## src/rtl/rv32_types.sv

```systemverilog
// Shared types for the rv32 pipeline control unit: the FSM state encoding
// and the per-stage hold/flush/bubble control bundle.
package rv32_types;

    typedef enum logic [1:0] {
        START     = 2'd0,
        RUN       = 2'd1,
        EXEC_WAIT = 2'd2,
        MEM_WAIT  = 2'd3
    } ctrl_state_t;

    typedef struct packed {
        logic hold_f;
        logic hold_d;
        logic hold_e;
        logic hold_m;
        logic flush_d;
        logic bubble_e;
        logic bubble_m;
        logic bubble_w;
    } pipe_ctrl_t;

    // Width of the memory-wait watchdog counter; covers the full MEM_TIMEOUT range.
    localparam int WAIT_W = 16;

    localparam pipe_ctrl_t CTRL_IDLE   = pipe_ctrl_t'(8'b0000_0000);
    localparam pipe_ctrl_t CTRL_START  = pipe_ctrl_t'(8'b1000_0100);
    localparam pipe_ctrl_t CTRL_HAZARD = pipe_ctrl_t'(8'b1100_0100);
    localparam pipe_ctrl_t CTRL_BRANCH = pipe_ctrl_t'(8'b0000_1100);
    localparam pipe_ctrl_t CTRL_EXEC   = pipe_ctrl_t'(8'b1110_0010);
    localparam pipe_ctrl_t CTRL_MEM    = pipe_ctrl_t'(8'b1111_0001);

endpackage

```

## src/rtl/rv32_perf_counter.sv

```systemverilog
// Free-running event counter: increments on inc, wraps modulo 2^CNT_W.
module rv32_perf_counter #(
    parameter int CNT_W = 32
) (
    input  logic             clk,
    input  logic             resetn,
    input  logic             inc,
    output logic [CNT_W-1:0] count
);

    always_ff @(posedge clk or negedge resetn) begin
        if (!resetn) begin
            count <= '0;
        end else if (inc) begin
            count <= count + CNT_W'(1);
        end
    end

endmodule

```

## src/rtl/rv32_pipeline_control_unit.sv

```systemverilog
// Stall/flush sequencer for the 5-stage rv32 pipeline: turns hazard, branch,
// multi-cycle exec and data-memory handshakes into per-stage hold/bubble controls.
module rv32_pipeline_control_unit
    import rv32_types::*;
#(
    parameter int unsigned MEM_TIMEOUT = 256,
    parameter int          CNT_W       = 32
) (
    input  logic             clk,
    input  logic             resetn,
    input  logic             hazard_stall,
    input  logic             branch_taken,
    input  logic             exec_start,
    input  logic             exec_done,
    input  logic             mem_req,
    input  logic             mem_ready,
    output logic             hold_f,
    output logic             hold_d,
    output logic             hold_e,
    output logic             hold_m,
    output logic             flush_d,
    output logic             bubble_e,
    output logic             bubble_m,
    output logic             bubble_w,
    output logic [1:0]       ctrl_state,
    output logic [CNT_W-1:0] stall_cnt,
    output logic [CNT_W-1:0] flush_cnt,
    output logic             mem_timeout_err
);

    localparam logic [WAIT_W-1:0] TIMEOUT_VAL = WAIT_W'(MEM_TIMEOUT);

    ctrl_state_t       state_q, state_d;
    logic              ret_exec_q, ret_exec_d;
    logic              pend_q, pend_d;
    logic [WAIT_W-1:0] wait_q, wait_next;
    logic              err_q;
    pipe_ctrl_t        ctrl;

    logic mem_hold;
    logic in_exec;
    logic exec_finish;

    assign mem_hold    = mem_req & ~mem_ready;
    // The release cycle of a memory wait taken from EXEC_WAIT still holds E;
    // a done (or pending done) is only consumed once EXEC_WAIT is re-entered.
    assign in_exec     = (state_q == EXEC_WAIT) | ((state_q == MEM_WAIT) & ret_exec_q);
    assign exec_finish = (state_q == EXEC_WAIT) & (exec_done | pend_q);

    always_ff @(posedge clk or negedge resetn) begin
        if (!resetn) begin
            state_q    <= START;
            ret_exec_q <= 1'b0;
            pend_q     <= 1'b0;
        end else begin
            state_q    <= state_d;
            ret_exec_q <= ret_exec_d;
            pend_q     <= pend_d;
        end
    end

    always_comb begin
        state_d    = state_q;
        ret_exec_d = ret_exec_q;
        pend_d     = pend_q;
        case (state_q)
            START: state_d = RUN;
            RUN: begin
                if (mem_hold) begin
                    state_d    = MEM_WAIT;
                    ret_exec_d = exec_start;
                end else if (exec_start) begin
                    state_d = EXEC_WAIT;
                end
            end
            EXEC_WAIT: begin
                if (mem_hold) begin
                    state_d    = MEM_WAIT;
                    ret_exec_d = 1'b1;
                    pend_d     = pend_q | exec_done;
                end else if (exec_finish) begin
                    state_d = RUN;
                    pend_d  = 1'b0;
                end
            end
            MEM_WAIT: begin
                pend_d = pend_q | (exec_done & ret_exec_q);
                if (!mem_hold) begin
                    if (ret_exec_q || exec_start) state_d = EXEC_WAIT;
                    else                          state_d = RUN;
                end
            end
            default: state_d = START;
        endcase
    end

    always_comb begin
        ctrl = CTRL_IDLE;
        if (state_q == START) begin
            ctrl = CTRL_START;
        end else if (mem_hold) begin
            ctrl = CTRL_MEM;
        end else if (in_exec) begin
            if (!exec_finish)      ctrl = CTRL_EXEC;
            else if (branch_taken) ctrl = CTRL_BRANCH;
        end else if (exec_start) begin
            ctrl = CTRL_EXEC;
        end else if (branch_taken) begin
            ctrl = CTRL_BRANCH;
        end else if (hazard_stall) begin
            ctrl = CTRL_HAZARD;
        end
    end

    assign wait_next = (wait_q == '1) ? wait_q : wait_q + WAIT_W'(1);

    always_ff @(posedge clk or negedge resetn) begin
        if (!resetn) begin
            wait_q <= '0;
            err_q  <= 1'b0;
        end else if (mem_hold && (state_q != START)) begin
            wait_q <= wait_next;
            if (wait_next >= TIMEOUT_VAL) err_q <= 1'b1;
        end else begin
            wait_q <= '0;
        end
    end

    rv32_perf_counter #(.CNT_W(CNT_W)) u_stall_cnt (
        .clk    (clk),
        .resetn (resetn),
        .inc    (ctrl.hold_f),
        .count  (stall_cnt)
    );

    rv32_perf_counter #(.CNT_W(CNT_W)) u_flush_cnt (
        .clk    (clk),
        .resetn (resetn),
        .inc    (ctrl.flush_d),
        .count  (flush_cnt)
    );

    assign {hold_f, hold_d, hold_e, hold_m, flush_d, bubble_e, bubble_m, bubble_w} = ctrl;
    assign ctrl_state      = state_q;
    assign mem_timeout_err = err_q;

    // A second start while one op is outstanding is a protocol violation.
    exec_start_in_wait: assert property (
        @(posedge clk) disable iff (!resetn) !((state_q == EXEC_WAIT) && exec_start));

endmodule

```

## config.mk

```make
export PLATFORM = ihp-sg13g2
export DESIGN_NAME = rv32_pipeline_control_unit
export DESIGN_NICKNAME = d
export VERILOG_FILES = /design/src/rtl/rv32_types.sv /design/src/rtl/rv32_perf_counter.sv /design/src/rtl/rv32_pipeline_control_unit.sv
export SDC_FILE = /design/constraint.sdc
export NUM_CORES = 1
export LEC_CHECK = 0
export BUFFER_PORTS_ARGS = -buffer_cell sg13g2_buf_2
export CAP_MARGIN = 20
export CORE_MARGIN = 30
export CORE_UTILIZATION = 56
export DETAILED_ROUTE_END_ITERATION = 6
export GPL_TIMING_DRIVEN = 0
export HOLD_SLACK_MARGIN = 0.03
export PLACE_DENSITY = 0.82
export SLEW_MARGIN = 20
export SYNTH_ARGS = -nofsm -noshare
export SYNTH_HDL_FRONTEND = slang
export SYNTH_SLANG_ARGS = --single-unit
```

## constraint.sdc

```tcl
create_clock -name clk -period 1.6 [get_ports clk]
set_input_delay 0.16 -clock clk [delete_from_list [all_inputs] [get_ports clk]]
set_output_delay 0.16 -clock clk [all_outputs]
set_load 0.005 [all_outputs]
```

## ihp-sg13g2_excerpts/config.mk

```make
# Some lines of ihp-sg13g2/config.mk
# The design's config.mk overrides what is set with ?=.
export DONT_USE_CELLS += \
sg13g2_lgcp_1 \
sg13g2_sighold \
sg13g2_slgcp_1 \
sg13g2_dfrbp_2
export IO_PLACER_V ?= Metal2
export IO_PLACER_H ?= Metal3
export MIN_ROUTING_LAYER    ?= Metal2
export MAX_ROUTING_LAYER    ?= Metal5
```

## ihp-sg13g2_excerpts/tech.lef

```lef
# Some lines of ihp-sg13g2/lef/sg13g2_tech.lef
LAYER Metal1
  TYPE ROUTING ;
  DIRECTION HORIZONTAL ;
  PITCH 0.42 ;
  WIDTH 0.16 ;
END Metal1
LAYER Metal2
  TYPE ROUTING ;
  DIRECTION VERTICAL ;
  PITCH 0.48 ;
  WIDTH 0.20 ;
END Metal2
LAYER Metal3
  TYPE ROUTING ;
  DIRECTION HORIZONTAL ;
  PITCH 0.42 ;
  WIDTH 0.20 ;
END Metal3
LAYER Metal4
  TYPE ROUTING ;
  DIRECTION VERTICAL ;
  PITCH 0.48 ;
  WIDTH 0.20 ;
END Metal4
LAYER Metal5
  TYPE ROUTING ;
  DIRECTION HORIZONTAL ;
  PITCH 0.42 ;
  WIDTH 0.20 ;
END Metal5
# Some lines of ihp-sg13g2/lef/sg13g2_stdcell.lef
SITE CoreSite
  CLASS CORE ;
  SIZE 0.48 BY 3.78 ;
END CoreSite
```

## ihp-sg13g2_excerpts/setRC.tcl

```tcl
# Some lines of ihp-sg13g2/setRC.tcl
# kohm/um and pF/um, for estimates until the routed wires are extracted.
set_layer_rc -layer Metal2 -resistance 2.53519E-03 -capacitance 1.69121E-04
set_layer_rc -layer Metal3 -resistance 1.54329E-03 -capacitance 1.82832E-04
set_layer_rc -layer Metal4 -resistance 6.31424E-04 -capacitance 1.66454E-04
set_layer_rc -layer Metal5 -resistance 6.84051E-04 -capacitance 8.57431E-05
set_wire_rc -signal -resistance 2.07259E-03 -capacitance 1.73072E-04
set_wire_rc -clock -resistance 2.48603E-03 -capacitance 1.44812E-04
```

## ihp-sg13g2_excerpts/cells.lib

```liberty
/* An excerpt, not the whole library; the values are those that the flow read. Cells: for some kinds
   of gate, the type with the most total area after synthesis of the first run. It also covers part
   of the worst setup path after synthesis of the first run. Delay tables are given for some arcs of
   that path, cut to the rows and columns near its slews and loads. Where several tables fit an
   arc's edges, the slowest sets its delay; tables that set no delay on this path are left out.
   Everything else is left out. */
/* ihp-sg13g2/lib/sg13g2_stdcell_typ_1p20V_25C.lib */
library (sg13g2_stdcell_typ_1p20V_25C) {
  delay_model : table_lookup;
  capacitive_load_unit (1,pf);
  leakage_power_unit : "1pW";
  time_unit : "1ns";
  voltage_unit : "1V";
  nom_temperature : 25;
  nom_voltage : 1.2;
  operating_conditions (sg13g2_stdcell_typ_1p20V_25C) {
    process : 1;
    temperature : 25;
    voltage : 1.2;
  }
  lu_table_template (TIMING_DELAY_7x7ds1) {
    variable_1 : input_net_transition;
    variable_2 : total_output_net_capacitance;
  }
  cell (sg13g2_buf_4) {
    area : 14.5152;
    pin (X) {
      direction : "output";
      function : "A";
      max_capacitance : 1.2;
      timing () {
        related_pin : "A";
        timing_sense : positive_unate;
        timing_type : combinational;
        cell_fall (TIMING_DELAY_7x7ds1) {
          index_1 ("0.0186, 0.0966");
          index_2 ("0.001, 0.0936, 0.156");
          values ( \
            "0.0624446, 0.126646, 0.162059", \
            "0.0998451, 0.165055, 0.200625" \
          );
        }
      }
    }
    pin (A) {
      direction : "input";
      capacitance : 0.00370215;
      rise_capacitance : 0.0038592;
      fall_capacitance : 0.00354511;
    }
  }
  cell (sg13g2_buf_8) {
    area : 23.5872;
    cell_leakage_power : 692.69;
    pin (X) {
      direction : "output";
      function : "A";
      max_capacitance : 2.4;
    }
    pin (A) {
      direction : "input";
      capacitance : 0.00856578;
      rise_capacitance : 0.00870885;
      fall_capacitance : 0.00842272;
    }
  }
  cell (sg13g2_dfrbpq_1) {
    area : 48.9888;
    cell_leakage_power : 510.516;
    pin (Q) {
      direction : "output";
      function : "IQ";
      max_capacitance : 0.3;
      timing () {
        related_pin : "CLK";
        timing_sense : non_unate;
        timing_type : rising_edge;
        cell_rise (TIMING_DELAY_7x7ds1) {
          index_1 ("0.0186, 0.0966");
          index_2 ("0.001, 0.0234, 0.039");
          values ( \
            "0.156312, 0.221556, 0.264872", \
            "0.193883, 0.259702, 0.303134" \
          );
        }
      }
    }
    pin (CLK) {
      direction : "input";
      capacitance : 0.00276968;
      rise_capacitance : 0.00296935;
      fall_capacitance : 0.00253673;
    }
    pin (D) {
      direction : "input";
      capacitance : 0.00141962;
      rise_capacitance : 0.00140953;
      fall_capacitance : 0.00142972;
    }
    pin (RESET_B) {
      direction : "input";
      capacitance : 0.00508666;
      rise_capacitance : 0.00509659;
      fall_capacitance : 0.00507838;
    }
    ff (IQ,IQN) {
      clear : "RESET_B'";
      clocked_on : "CLK";
      next_state : "D";
    }
  }
  cell (sg13g2_nand4_1) {
    area : 10.8864;
    cell_leakage_power : 91.5718;
    pin (Y) {
      direction : "output";
      function : "!(A*B*C*D)";
      max_capacitance : 0.3;
    }
    pin (A) {
      direction : "input";
      capacitance : 0.00287103;
      rise_capacitance : 0.00290247;
      fall_capacitance : 0.00283958;
    }
    pin (B) {
      direction : "input";
      capacitance : 0.00301034;
      rise_capacitance : 0.00310698;
      fall_capacitance : 0.00291369;
    }
    pin (C) {
      direction : "input";
      capacitance : 0.00302907;
      rise_capacitance : 0.00313842;
      fall_capacitance : 0.00291972;
    }
    pin (D) {
      direction : "input";
      capacitance : 0.00299934;
      rise_capacitance : 0.00312127;
      fall_capacitance : 0.00287742;
    }
  }
  cell (sg13g2_nor3_1) {
    area : 9.072;
    cell_leakage_power : 95.0841;
    pin (Y) {
      direction : "output";
      function : "!(A+B+C)";
      max_capacitance : 0.3;
    }
    pin (A) {
      direction : "input";
      capacitance : 0.00301098;
      rise_capacitance : 0.00297013;
      fall_capacitance : 0.00305182;
    }
    pin (B) {
      direction : "input";
      capacitance : 0.00302226;
      rise_capacitance : 0.00301265;
      fall_capacitance : 0.00303188;
    }
    pin (C) {
      direction : "input";
      capacitance : 0.00289876;
      rise_capacitance : 0.00297618;
      fall_capacitance : 0.00282134;
    }
  }
  cell (sg13g2_nor4_2) {
    area : 21.7728;
    pin (Y) {
      direction : "output";
      function : "!(A+B+C+D)";
      max_capacitance : 0.6;
      timing () {
        related_pin : "C";
        timing_sense : negative_unate;
        timing_type : combinational;
        cell_rise (TIMING_DELAY_7x7ds1) {
          index_1 ("0.0186, 0.0966");
          index_2 ("0.001, 0.0468, 0.078");
          values ( \
            "0.0914896, 0.366506, 0.550948", \
            "0.115165, 0.392629, 0.577629" \
          );
        }
      }
    }
    pin (A) {
      direction : "input";
      capacitance : 0.00575888;
      rise_capacitance : 0.00569235;
      fall_capacitance : 0.0058254;
    }
    pin (B) {
      direction : "input";
      capacitance : 0.00571716;
      rise_capacitance : 0.00569981;
      fall_capacitance : 0.0057345;
    }
    pin (C) {
      direction : "input";
      capacitance : 0.00567206;
      rise_capacitance : 0.00570015;
      fall_capacitance : 0.00564397;
    }
    pin (D) {
      direction : "input";
      capacitance : 0.00553397;
      rise_capacitance : 0.00571868;
      fall_capacitance : 0.00534926;
    }
  }
  cell (sg13g2_xor2_1) {
    area : 14.5152;
    cell_leakage_power : 184.817;
    pin (X) {
      direction : "output";
      function : "(A^B)";
      max_capacitance : 0.3;
      timing () {
        related_pin : "B";
        timing_sense : positive_unate;
        timing_type : combinational;
        when : "!A";
        cell_rise (TIMING_DELAY_7x7ds1) {
          index_1 ("0.0186, 0.0966, 0.174, 0.3294");
          index_2 ("0.001, 0.0234");
          values ( \
            "0.0748588, 0.203347", \
            "0.106176, 0.236836", \
            "0.127468, 0.258204", \
            "0.158904, 0.289961" \
          );
        }
      }
    }
    pin (A) {
      direction : "input";
      capacitance : 0.00574527;
      rise_capacitance : 0.00581365;
      fall_capacitance : 0.00567688;
    }
    pin (B) {
      direction : "input";
      capacitance : 0.00513561;
      rise_capacitance : 0.00521677;
      fall_capacitance : 0.00505445;
    }
  }
}
```

Word-level counts from Yosys, hierarchy flattened
Cells that the tools add are included.

Bits in registers: 85. Bits in latches: 0. Bits in writable memories: 0. ROM bits: 0. Bits of input ports: 8. Output and inout port bits: 75. Word-level logic and storage cells: 61. Memories kept: 0.

Add/subtract/negate cells: 3. $mul: 0. Div/mod/pow operators: 0. Magnitude comparators: 1. Equality and inequality tests: 9. Shift-type cells: 0. Mux-type cells: 23. Bitwise logic cells: 8. Reductions and logical operators: 10.

Operators with widths (number): adder 32 x 1 -> 32 bit (second input constant) (2); two-way mux 8 bit (7); two-way mux 16 bit (2); adder 16 x 1 -> 16 bit (second input constant) (1); == test 16 bit (second input constant) (1); >= comparator 16 x 9 -> 1 bit (second input constant) (1); two-way mux 2 bit (6); one-hot mux 2 bit (4 select lines) (1); != test 2 bit (second input constant) (3); != test 3 bit (second input constant) (2); AND reduction 3 bit (2); nonzero test 2 bit (3); bitwise AND 1 bit (4); == test 2 bit (second input constant) (2); two-way mux 1 bit (4); two-way mux 4 bit (1); one-hot mux 1 bit (2 select lines) (2); AND reduction 2 bit (2); OR 1 bit (3); == test 2 x 1 -> 1 bit (second input constant) (1); zero test 2 bit (1); logical AND 1 bit (1); logical OR 1 bit (1); NOT 1 bit (1).

Logic depth before layout (Yosys ltp)
Gate-level depths: netlist of the first run.

Depth after elaboration: 6. Mapped depth: 9. Gate-level depth less buffers: 5.

Hierarchy
A second synthesis of the first run with hierarchy kept.

Cells, all modules: 358. Area total of the unflattened synthesis: 7210.4 um^2.

Modules (own cells, without submodules): rv32_perf_counter (instances 2, cells an instance 118, area each 2585.5 um^2, sequential area each 1567.6 um^2); rv32_pipeline_control_unit (instances 1, cells an instance 122, area each 2039.3 um^2, sequential area each 1028.8 um^2).

Worst setup path before layout of the first run
No wires, ideal clock.

Kind: reg2reg. Start: reg u_stall_cnt.count[11]. End: reg u_stall_cnt.count[31]. Library setup time: 123 ps. Arrival time: 1084 ps. Required time: 1477 ps. Setup slack: 393 ps. Cell stages (with the launch flop): 8. Path buffers: 2. Clock period less this slack: 1207 ps. Cell sequence: dfrbpq_1 and4_1 buf_4 nand4_1 or3_1 buf_4 nor4_2 xor2_1.

Cells in the longest elaborated chain, start to end: 1.

Ends and longest elaborated chain: start: declaration (RTL line rv32_perf_counter.sv:8) `output logic [CNT_W-1:0] count`; start signal: assignment (RTL line rv32_perf_counter.sv:15) `count <= count + CNT_W'(1);`; adder 32 x 1 -> 32 bit (RTL line rv32_perf_counter.sv:15).

Every way passes these cells. A chain may end at the register's enable or synchronous reset.

Worst setup path in the final report of the first run
Start: reg ret_exec_q. End: out bubble_e.

Cells in the longest elaborated chain, start to end: 5.

Ends and longest elaborated chain: start: declaration (RTL line rv32_pipeline_control_unit.sv:34) `logic ret_exec_q, ret_exec_d;`; start signal: assignment (RTL line rv32_pipeline_control_unit.sv:57) `ret_exec_q <= ret_exec_d;`; bitwise AND 1 bit (RTL line rv32_pipeline_control_unit.sv:47) `assign in_exec = (state_q == EXEC_WAIT) | ((state_q == MEM_WAIT) & ret_exec_q);`; OR 1 bit (RTL line rv32_pipeline_control_unit.sv:47); two-way mux 8 bit (RTL line rv32_pipeline_control_unit.sv:103) `end else if (in_exec) begin`; two-way mux 8 bit (RTL line rv32_pipeline_control_unit.sv:101) `end else if (mem_hold) begin`; two-way mux 8 bit (RTL line rv32_pipeline_control_unit.sv:99) `if (state_q == START) begin`; end: declaration (RTL line rv32_pipeline_control_unit.sv:22) `output logic bubble_e,`.

Every way passes these cells.

Cells and area after synthesis of the first run, for the excerpt's cell types
Cells by type: dfrbpq_1 (number 85, area of all instances 4164.0 um^2); xor2_1 (number 46, area of all instances 667.7 um^2); nor3_1 (number 27, area of all instances 244.9 um^2); nand4_1 (number 22, area of all instances 239.5 um^2); buf_8 (number 9, area of all instances 212.3 um^2); nor4_2 (number 9, area of all instances 196.0 um^2); buf_4 (number 6, area of all instances 87.1 um^2); other types (30) (number 221, area of all instances 2240.7 um^2); total (number 425, area of all instances 8052.3 um^2).

Worst setup path after synthesis of the first run, arc by arc
No wires, ideal clock.

Kind: reg2reg. Clock arrival at the launching flip-flop: 0.0000 ns.

Arc by arc: dfrbpq_1 (timing arc CLK->Q, edges rise->rise, slew at the input 0.0000 ns, fanout 5, output load 0.0196 pF, arc delay 0.2013 ns, arrival at the output 0.2013 ns); and4_1 (timing arc B->X, edges rise->rise, slew at the input 0.0884 ns, fanout 1, output load 0.0039 pF, arc delay 0.1646 ns, arrival at the output 0.3659 ns); buf_4 (timing arc A->X, edges rise->rise, slew at the input 0.0429 ns, fanout 5, output load 0.0148 pF, arc delay 0.0952 ns, arrival at the output 0.4611 ns); nand4_1 (timing arc B->Y, edges rise->fall, slew at the input 0.0332 ns, fanout 3, output load 0.0076 pF, arc delay 0.1290 ns, arrival at the output 0.5901 ns); or3_1 (timing arc B->X, edges fall->fall, slew at the input 0.1284 ns, fanout 1, output load 0.0036 pF, arc delay 0.1735 ns, arrival at the output 0.7636 ns); buf_4 (timing arc A->X, edges fall->fall, slew at the input 0.0369 ns, fanout 6, output load 0.0225 pF, arc delay 0.0862 ns, arrival at the output 0.8498 ns); nor4_2 (timing arc C->Y, edges fall->rise, slew at the input 0.0326 ns, fanout 1, output load 0.0052 pF, arc delay 0.1211 ns, arrival at the output 0.9709 ns); xor2_1 (timing arc B->X, edges rise->rise, slew at the input 0.1144 ns, fanout 1, output load 0.0014 pF, arc delay 0.1135 ns, arrival at the output 1.0843 ns).

Arrival time: 1.0843 ns. Required time: 1.4769 ns. Setup slack: 0.3926 ns.

==> qor.yml, run 1 <==
dp.cells: 537
placed_area_um2: 9014
clockBufferDepth: 2
finalCritPeriodShare: 0.9521
wl_metal2_um: 8865
synth_cell_type_count: 37
grt_pass1_wl_um: 24400
synth_area_leaders: "dfrbpq_1 (52%), xor2_1 (8.3%), xnor2_1 (4.5%)"
end_kind: "output pin"
drc: 0
cts_root_buffer: "buf_4"
hp-class: "input pin to flip-flop"
critical_path_class: "flip-flop to output pin"
final_common_cell: "buf_2"
initial_core_util: 0.5749
nets: 576
num_io_pins: 83
yosysTopAreaCell: "dfrbpq_1"
max_slew_margin: 0.8791
fp.dieW_um: 179.9
cap_violations: 0
insertion_delay_ps: 330
ys.warnings.count: 1
ir_drop_mv: 7.492
final_area_um2: 9604
cts.reportedPaths.clkPinSlew_ps: 40
leakage_uw: 0.3434
hold_violations: 0
synth_seq_area_share: 0.5171
cts.sinks: 85
fin_cells: 577
gp_routability_congestion: 0.5307
wirelength_um: 15940
metal3_wirelength_um: 6878
cp_data_arrival_time_ps: 1360
syn2layout_area_growth_pct: 19.27
core_area_um2: 14010
setup_viol: 0
wl_metal4_um: 193
cts_tree: "built"
grt_max_degree: 17
grt_pass1_vias: 3672
vias: 3475
io_buffers: 82
grt.total_usage: 0.06676
synth_area_per_cell_um2: 18.95
startpoint_type: "flip-flop"
antenna_found_initial: 0
ys_seq_elements: 85
first_pass_iters: 4
p_per_area_nw_per_um2: 645.0
synth_top_area_frac: 0.5171
grt.overflow.total: 0
via_per_inst: 6.023
rows: 31
dieArea_um2: 32370
drive_gt1_frac: 0.2704
path_max_fanout: 8
power_switching_share: 0.2388
critPathRequiredTime_ps: 1440
syn-num-nets: 433
drtIter0Drc: 187
cts_max_level: 4
tightest_slew_ps: 303.1
ant_nets: 0
antennaDiodeCount: 0
fmax_mhz: 656.4
p_clk_frac: 0.216
p_sw_uw: 1479
period_needed_ps: 1523
drv_slew: 0
place_hpwl_um: 12420
dieHeight_um: 179.9
sequentialPowerShare: 0.558
failed_checks: "fanout limit"
p_total_uw: 6195
fanout_violations: 1
final_cell_mix: "buf_2 (86), dfrbpq_1 (83), buf_1 (46), xor2_1 (46), inv_1 (37)"
postSynthCellCount: 425
status: "finished with violations"
p_comb_frac: 0.226
n_fill_cell: 626
synthesis.area_um2: 8052
clock_skew_ps: 5.916
finalSetupTns_ps: 0
r2r_slack_ps: 110
cts_buffers: 17
p_int_uw: 4715
routedWlPerCell_um: 27.62
tap_cells: 0
final_core_util: 0.6857
==> worst max-delay path, stage by stage (launching register included) <==
cell and delay, ps:
dfrbpq_1 190, nand2b_2 120, a21o_2 140, a21o_2 160, buf_8 100, buf_8 80
buf_8 80, a21oi_1 60, buf_2 100
==> cell usage after synthesis (all sizes together) <==
cell type  number
nor4           15
nor3           42
and2            6
nor2           17
a21oi          22
nand2b          4
nand3          23
o21ai           4
and4            6
nand4          22
nor2b           2
or2             6
a221oi          2
nand3b          3
buf            27
nand2          28
a21o            5
and3            2
xor2           46
a22oi           1
dfrbpq         85
or4             1
or3             3
xnor2          25
mux2            2
inv            26
==> metrics by stage <==
stage                     hold slack (ps)  setup slack, ps
after floorplan                     257.0            392.6
after global placement              266.1            137.7
after detailed placement            268.9           -141.7
after CTS                           33.26           0.7829
after global routing                36.99           -4.498
final                               49.90            76.57
==> cell families (layout without fill, tap and decap cells) <==
group / count (synthesis) / after routing / share of synthesized area
and+or+nand+nor: 180 / 180 / 0.2368
buffers and inverters: 53 / 205 / 0.07075
muxes: 2 / 2 / 0.004507
DFF: 85 / 85 / 0.5171
AOI/OAI and AO/OA: 34 / 34 / 0.04281
xor gates and xnor gates: 71 / 71 / 0.1280
==> layer usage <==
metal   vias up  global-route usage  share of wire
Metal5        -                   0              0
Metal4        0                   0          0.012
Metal3       59              0.1035           0.43
Metal2     1595              0.1710           0.56
Metal1     1821                   -              -
==> cell type report <==
| type | instances | area (µm²) | share of cell area |
|---|---|---|---|
| flip-flops and latches | 85 | 4168 | 0.4340 |
| multi-input cells | 287 | 3329 | 0.3467 |
| repair buffers | 127 | 1141 | 0.1188 |
| clock buffers | 17 | 391.9 | 0.04081 |
| plain buffers | 24 | 372.0 | 0.03873 |
| inverters | 26 | 141.5 | 0.01474 |
| clock inverters | 11 | 59.88 | 0.006235 |
==> path summary, 6_finish.rpt <==
check                                            from                    end  depth (start not counted)
worst max-delay path                       ret_exec_q               bubble_e                          8
worst min-delay path                          mem_req                 pend_q                          3
worst max register to register   u_flush_cnt.count[3]  u_flush_cnt.count[11]                          8
worst min register to register  u_flush_cnt.count[31]  u_flush_cnt.count[31]                          1
max in group asynchronous                      resetn  u_flush_cnt.count[11]                          4
min in group asynchronous                      resetn              wait_q[2]                          2
==> power groups by stage <==
stage               logic [µW]  registers, µW  clock network (µW)
finish                    1400           3460                1340
global route              1540           3480                1430
CTS                       1440           3440                1350
detailed placement        1360           3470                   0
global placement          1280           3450                   0
floorplan                  796           3430                   0
==> registers in the layout, indices dropped and copies added (netlist names) <==
| register | count |
|---|---|
| ctrl_state | 2 |
| mem_timeout_err | 1 |
| pend_q | 1 |
| ret_exec_q | 1 |
| u_flush_cnt.count | 32 |
| u_stall_cnt.count | 32 |
| wait_q | 16 |
==> repair_timing <==
item	4_1_cts	5_1_grt
pin swaps	2	3
resized for setup	14	4
hold buffers	1	0
hold endpoints to repair	1	0
setup buffers	5	9
setup endpoints to repair	18	10
No activity file was read; power rests on OpenSTA's default activity.
==> run 2: changes to the inputs <==
PLACE_DENSITY = 0.88   (was 0.82)
==> run 2 against run 1 <==
- the run still ends with fanout limit unresolved
- register-to-register slack is essentially flat
- clock power about the same
- first-iteration DRC count up 35%
- global-route usage increased by 0.23 points
- highest routed layer is now Metal5
==> qor.yml, run 2 (synthesized netlist as in run 1, its figures left out) <==
final_common_cell: "buf_2"
critPathRequiredTime_ps: 1440  # about the same
hold_violations: 0  # unchanged
finalCritPeriodShare: 0.9666  # +0.01448
p_per_area_nw_per_um2: 648.4  # +0.52%
cp-endpoint: "bubble_e"
failed_checks: "fanout limit"
r2r_slack_ps: 100  # about the same
worstReg2RegEnd: "u_stall_cnt.count[5]"
place_hpwl_um: 12570  # +1.2%
p_int_uw: 4768  # +1.1%
leakage_uw: 0.3375  # -1.7%
tap_cells: 0  # unchanged
clock_skew_ps: 5.154  # -0.7614 ps
fmax_mhz: 646.6  # -1.5%
r2r_start: "ret_exec_q"
final_core_util: 0.6913  # +0.005570
ir_drop_mv: 6.900  # -7.9%
nets: 578  # +0.35%
syn2layout_area_growth_pct: 20.23
vias: 3593  # +3.4%
fin_cells: 579  # +0.35%
final_cell_mix: "buf_2 (88), dfrbpq_1 (82), xor2_1 (46), buf_1 (45), inv_1 (37)"
status: "finished with violations"
wirelength_um: 16180  # +1.5%
dieHeight_um: 179.9  # unchanged
path_max_fanout: 8  # unchanged
clockBufferDepth: 2  # unchanged
core_area_um2: 14010  # unchanged
dp.cells: 536  # -0.19%
initial_core_util: 0.5749  # unchanged
via_per_inst: 6.206  # +3.0%
tightest_slew_ps: 312.1  # +9.015 ps
p_sw_uw: 1509  # +2.0%
cts_root_buffer: "buf_4"
grt_pass1_vias: 3762  # +2.5%
cap_violations: 0  # unchanged
drv_slew: 0  # unchanged
first_pass_iters: 4  # unchanged
startpoint_type: "flip-flop"
grt_max_degree: 17  # unchanged
sequentialPowerShare: 0.551  # -0.007
antennaDiodeCount: 0  # unchanged
finalSetupTns_ps: 0  # unchanged
hp-class: "input pin to async pin"
crit_start: "ctrl_state[0]"
drc: 0  # unchanged
power_switching_share: 0.2404  # +0.001539
cts_tree: "built"
dieArea_um2: 32370  # unchanged
final_area_um2: 9682  # +0.81%
cts.reportedPaths.clkPinSlew_ps: 40  # about the same
end_kind: "output pin"
critical_path_class: "flip-flop to output pin"
rows: 31  # unchanged
grt.total_usage: 0.06904  # +0.002282
cp_data_arrival_time_ps: 1390  # +30 ps
rr_worst_depth: 9  # +1
fp.dieW_um: 179.9  # unchanged
cts_max_level: 4  # unchanged
cts.sinks: 85  # unchanged
period_needed_ps: 1547  # +23.17 ps
grt_pass1_wl_um: 25140  # +3.0%
max_slew_margin: 0.8755  # -0.003595
placed_area_um2: 9007  # about the same
io_buffers: 82  # unchanged
fanout_violations: 1  # unchanged
gp_routability_congestion: 0.5321  # +0.26%
reg.largest.list: "u_flush_cnt.count: 32 flops, u_stall_cnt.count: 32 flops, wait_q: 16 flops"
antenna_found_initial: 0  # unchanged
num_io_pins: 83  # unchanged
insertion_delay_ps: 330  # about the same
grt.overflow.total: 0  # unchanged
p_clk_frac: 0.212  # -0.004
setup_viol: 0  # unchanged
rsz0062_at_grt: "yes"
routedWlPerCell_um: 27.94  # +1.2%
ant_nets: 0  # unchanged
drive_gt1_frac: 0.2746  # +0.004247
cts_buffers: 17  # unchanged
p_comb_frac: 0.236  # +0.010
drtIter0Drc: 252  # +35%
## run 2: changes by cell type in the layout (fill, tap and decap cells not counted), moves of 2 or more
cell	previous run	this run
buf_16	1	3
a21o_1	3	5
buf_2	86	88
buf_8	26	24
a21o_2	2	0
## run 2: layer usage
layer / vias to the layer above / wire, µm / GRT usage / part of all wire
Metal2: 1668 / 9052 / 0.1845 / 0.56
Metal1: 1827 / - / - / -
Metal5: - / 17 / 0 / 0.0011
Metal4: 5 / 424 / 0 / 0.026
Metal3: 93 / 6683 / 0.1011 / 0.41
## run 2: critical path, stage by stage, from the launching register on
cell	delay, ps
dfrbpq_2	220
buf_1	90
nor2b_2	70
nand2_2	60
a21o_1	140
buf_8	80
buf_16	80
buf_8	80
buf_8	90
a21oi_2	60
buf_2	100
## run 2: layout make-up
type | instances | area [µm²]
fill | 642 | 4324
timing repair buffer | 129 | 1212
sequential | 85 | 4169
clock buffer | 17 | 391.9
clock inverter | 11 | 59.88
multi-input combinational | 287 | 3335
buffer | 24 | 372.0
inverter | 26 | 141.5
## run 2: worst min path at each step
stage / startpoint / end / slack, ps
2_1_floorplan: resetn / ctrl_state[0] / 260
3_3_place_gp: u_flush_cnt.count[31] / u_flush_cnt.count[31] / 270
3_5_place_dp: u_stall_cnt.count[31] / u_stall_cnt.count[31] / 270
4_1_cts: mem_ready / ret_exec_q / 130
5_1_grt: resetn / wait_q[2] / 140
6_report: resetn / wait_q[2] / 160
## run 2: what timing repair did
action,CTS,global route
resized for setup,13,10
hold buffers,2,0
setup buffers,9,7
pin swaps,5,6
endpoints found under the hold margin,1,0
setup endpoints to repair,19,42
## run 2: per-stage QoR
stage	setup WS, ps	hold slack [ps]	power (µW)
after floorplan	392.6	257.0	4228
final	53.40	158.0	6277
after global routing	-29.59	141.4	6543
after detailed placement	-141.2	272.6	4832
after global placement	171.7	265.0	4726
after CTS	0.6957	126.0	6276
## run 2: power groups by stage
stage / clock, µW / sequential (µW) / combinational (µW)
3_5_place_dp: 0 / 3460 / 1370
6_report: 1330 / 3460 / 1480
4_1_cts: 1360 / 3440 / 1480
5_1_grt: 1440 / 3480 / 1620
3_3_place_gp: 0 / 3450 / 1280
2_1_floorplan: 0 / 3430 / 796
==> run 3: changes to the inputs <==
CTS_BUF_LIST = sg13g2_buf_16   (was default)
==> run 3 against run 2 <==
- the run still ends with fanout limit unresolved
- utilization is 2.3 points higher
- critical path type unchanged
- maximum frequency grew 0.24%
- global-route usage hardly changed
- hold slack got worse by 10 ps
- non-clock buffer count shrank 5
- power increased by 14%
- design area up 3.3%
- largest cell class unchanged
- clock skew decreased by 0.60 ps
==> qor.yml, run 3 (synthesized netlist as in run 1, its figures left out) <==
dieArea_um2: 32370  # unchanged
via_per_inst: 6.164  # -0.67%
n_fill_cell: 590  # -8.1%
grt_max_degree: 17  # unchanged
critical_path_class: "flip-flop to output pin"
nets: 573  # -0.87%
finalCritPeriodShare: 0.9643  # -0.002297
hold_end: "pend_q"
tap_cells: 0  # unchanged
first_pass_iters: 4  # unchanged
p_total_uw: 7144  # +14%
cp_data_arrival_time_ps: 1380  # about the same
p_per_area_nw_per_um2: 714.1  # +10%
cts.sinks: 85  # unchanged
cp_common_cell: "buf_8"
min_from: "exec_done"
cts_buffers: 17  # unchanged
antenna_found_initial: 0  # unchanged
wirelength_um: 16320  # +0.86%
routedWlPerCell_um: 28.43  # +1.7%
leakage_uw: 0.3348  # -0.81%
clock_skew_ps: 4.553  # -0.6012 ps
antennaDiodeCount: 0  # unchanged
fp.dieW_um: 179.9  # unchanged
grt_pass1_wl_um: 24960  # -0.74%
worstReg2RegEnd: "u_stall_cnt.count[14]"
rows: 31  # unchanged
insertion_delay_ps: 210  # -120 ps
failed_checks: "fanout limit"
reg.largest.list: "u_flush_cnt.count: 32 flops, u_stall_cnt.count: 32 flops, wait_q: 16 flops"
core_area_um2: 14010  # unchanged
cts.reportedPaths.clkPinSlew_ps: 20  # -20 ps
drive_gt1_frac: 0.2770  # +0.002392
cts_tree: "built"
setup_viol: 0  # unchanged
cts_max_level: 4  # unchanged
grt.overflow.total: 0  # unchanged
grt.total_usage: 0.06877  # -0.0002775
cts_root_buffer: "buf_16"
cap_violations: 0  # unchanged
initial_core_util: 0.5749  # unchanged
drc: 0  # unchanged
clockBufferDepth: 2  # unchanged
critPathRequiredTime_ps: 1440  # about the same
ant_nets: 0  # unchanged
drtIter0Drc: 224  # -11%
ir_drop_mv: 19.78  # +190%
fanout_violations: 1  # unchanged
hold_depth: 3
r2r_slack_ps: 90  # about the same
hold_violations: 0  # unchanged
final_common_cell: "buf_2"
finalSetupTns_ps: 0  # unchanged
worstPathCellList: "buf_8, nand2b_2, a21o_1, buf_8, a21o_1, buf_8, buf_8, buf_8, buf_8, a21oi_2, buf_2"
place_hpwl_um: 12570  # unchanged
cts-hold-fix-buffers: 0  # -2
tightest_slew_ps: 302.7  # -9.387 ps
gp_routability_congestion: 0.5321  # unchanged
grt_pass1_vias: 3698  # -1.7%
fmax_mhz: 648.1  # +0.24%
startpoint_type: "flip-flop"
drv_slew: 0  # unchanged
syn2layout_area_growth_pct: 24.25
io_buffers: 82  # unchanged
end_kind: "output pin"
rr_worst_depth: 9  # unchanged
max_slew_margin: 0.8793  # +0.003744
status: "finished with violations"
dieHeight_um: 179.9  # unchanged
slowest_delay_ps: 190  # -30 ps
r2r_start: "ctrl_state[1]"
final_cell_mix: "buf_2 (88), dfrbpq_1 (84), xor2_1 (46), buf_1 (39), inv_1 (37)"
vias: 3538  # -1.5%
path_max_fanout: 8  # unchanged
hp-class: "input pin to flip-flop"
critPathSlowestCell: "dfrbpq_2"
period_needed_ps: 1543  # -3.675 ps
num_io_pins: 83  # unchanged
## run 3: cell types whose count changed in the layout (fill, tap and decap cells not counted), moves of 2 or more
cell           previous run  this run
buf_16                    3        18
buf_8                    24        13
buf_1                    45        39
dfrbpq_1                 82        84
dfrbpq_2                  3         1
dlygate4sd3_1             2         0
## run 3: stage by stage
step	instance area, µm²	util	hold WS [ps]	worst slack [ps]	cells
after floorplan	8052	-	257.0	392.6	425
after global placement	8796	0.6281	265.0	171.7	507
after detailed placement	9007	0.6431	272.6	-141.2	536
after CTS	9901	0.7070	130.8	9.841	566
after global routing	10000	0.7143	132.4	-24.05	574
final	10000	0.7143	147.9	57.07	574
## run 3: final cells by class
class,count,area (µm²),area share
clock inverter,11,59.88,0.005985
buffer,27,442.7,0.04425
clock buffer,17,771.1,0.07708
timing repair buffer,121,1092,0.1092
sequential,85,4166,0.4164
inverter,26,141.5,0.01415
multi-input combinational,287,3331,0.3330
## run 3: report_power, final
part           switching, µW  internal, µW  total (µW)
combinational            739           730        1470
clock                    674          1550        2230
sequential               193          3260        3450
total                   1610          5540        7140
## run 3: timing repair
action,CTS,global route
setup buffers,2,8
pin swaps,2,8
endpoints found under the setup margin,19,33
gates resized for setup,11,8
endpoints found under the hold margin,0,0
## run 3: layer usage
metal / track usage / vias to the layer above / routed length (µm)
Metal5: 0 / - / 0
Metal4: 0.0004216 / 0 / 533
Metal3: 0.1010 / 116 / 6703
Metal2: 0.1830 / 1609 / 9079
Metal1: - / 1813 / -
## run 3: worst max-delay path, delay by kind of cell (launching register included)
family,cells,cell delay (ps)
buffers and inverters,7,620
DFF,1,190
AOI/OAI and AO/OA,3,310
and+or+nand+nor,1,50
## run 3: worst max-delay path by stage
stage | startpoint | end | cells past startpoint
floorplan | u_stall_cnt.count[11] | u_stall_cnt.count[31] | 7
global placement | resetn | u_stall_cnt.count[30] | 1
detailed placement | ctrl_state[1] | flush_d | 10
CTS | ctrl_state[0] | flush_d | 11
global route | ctrl_state[0] | bubble_e | 11
finish | ctrl_state[0] | bubble_e | 11
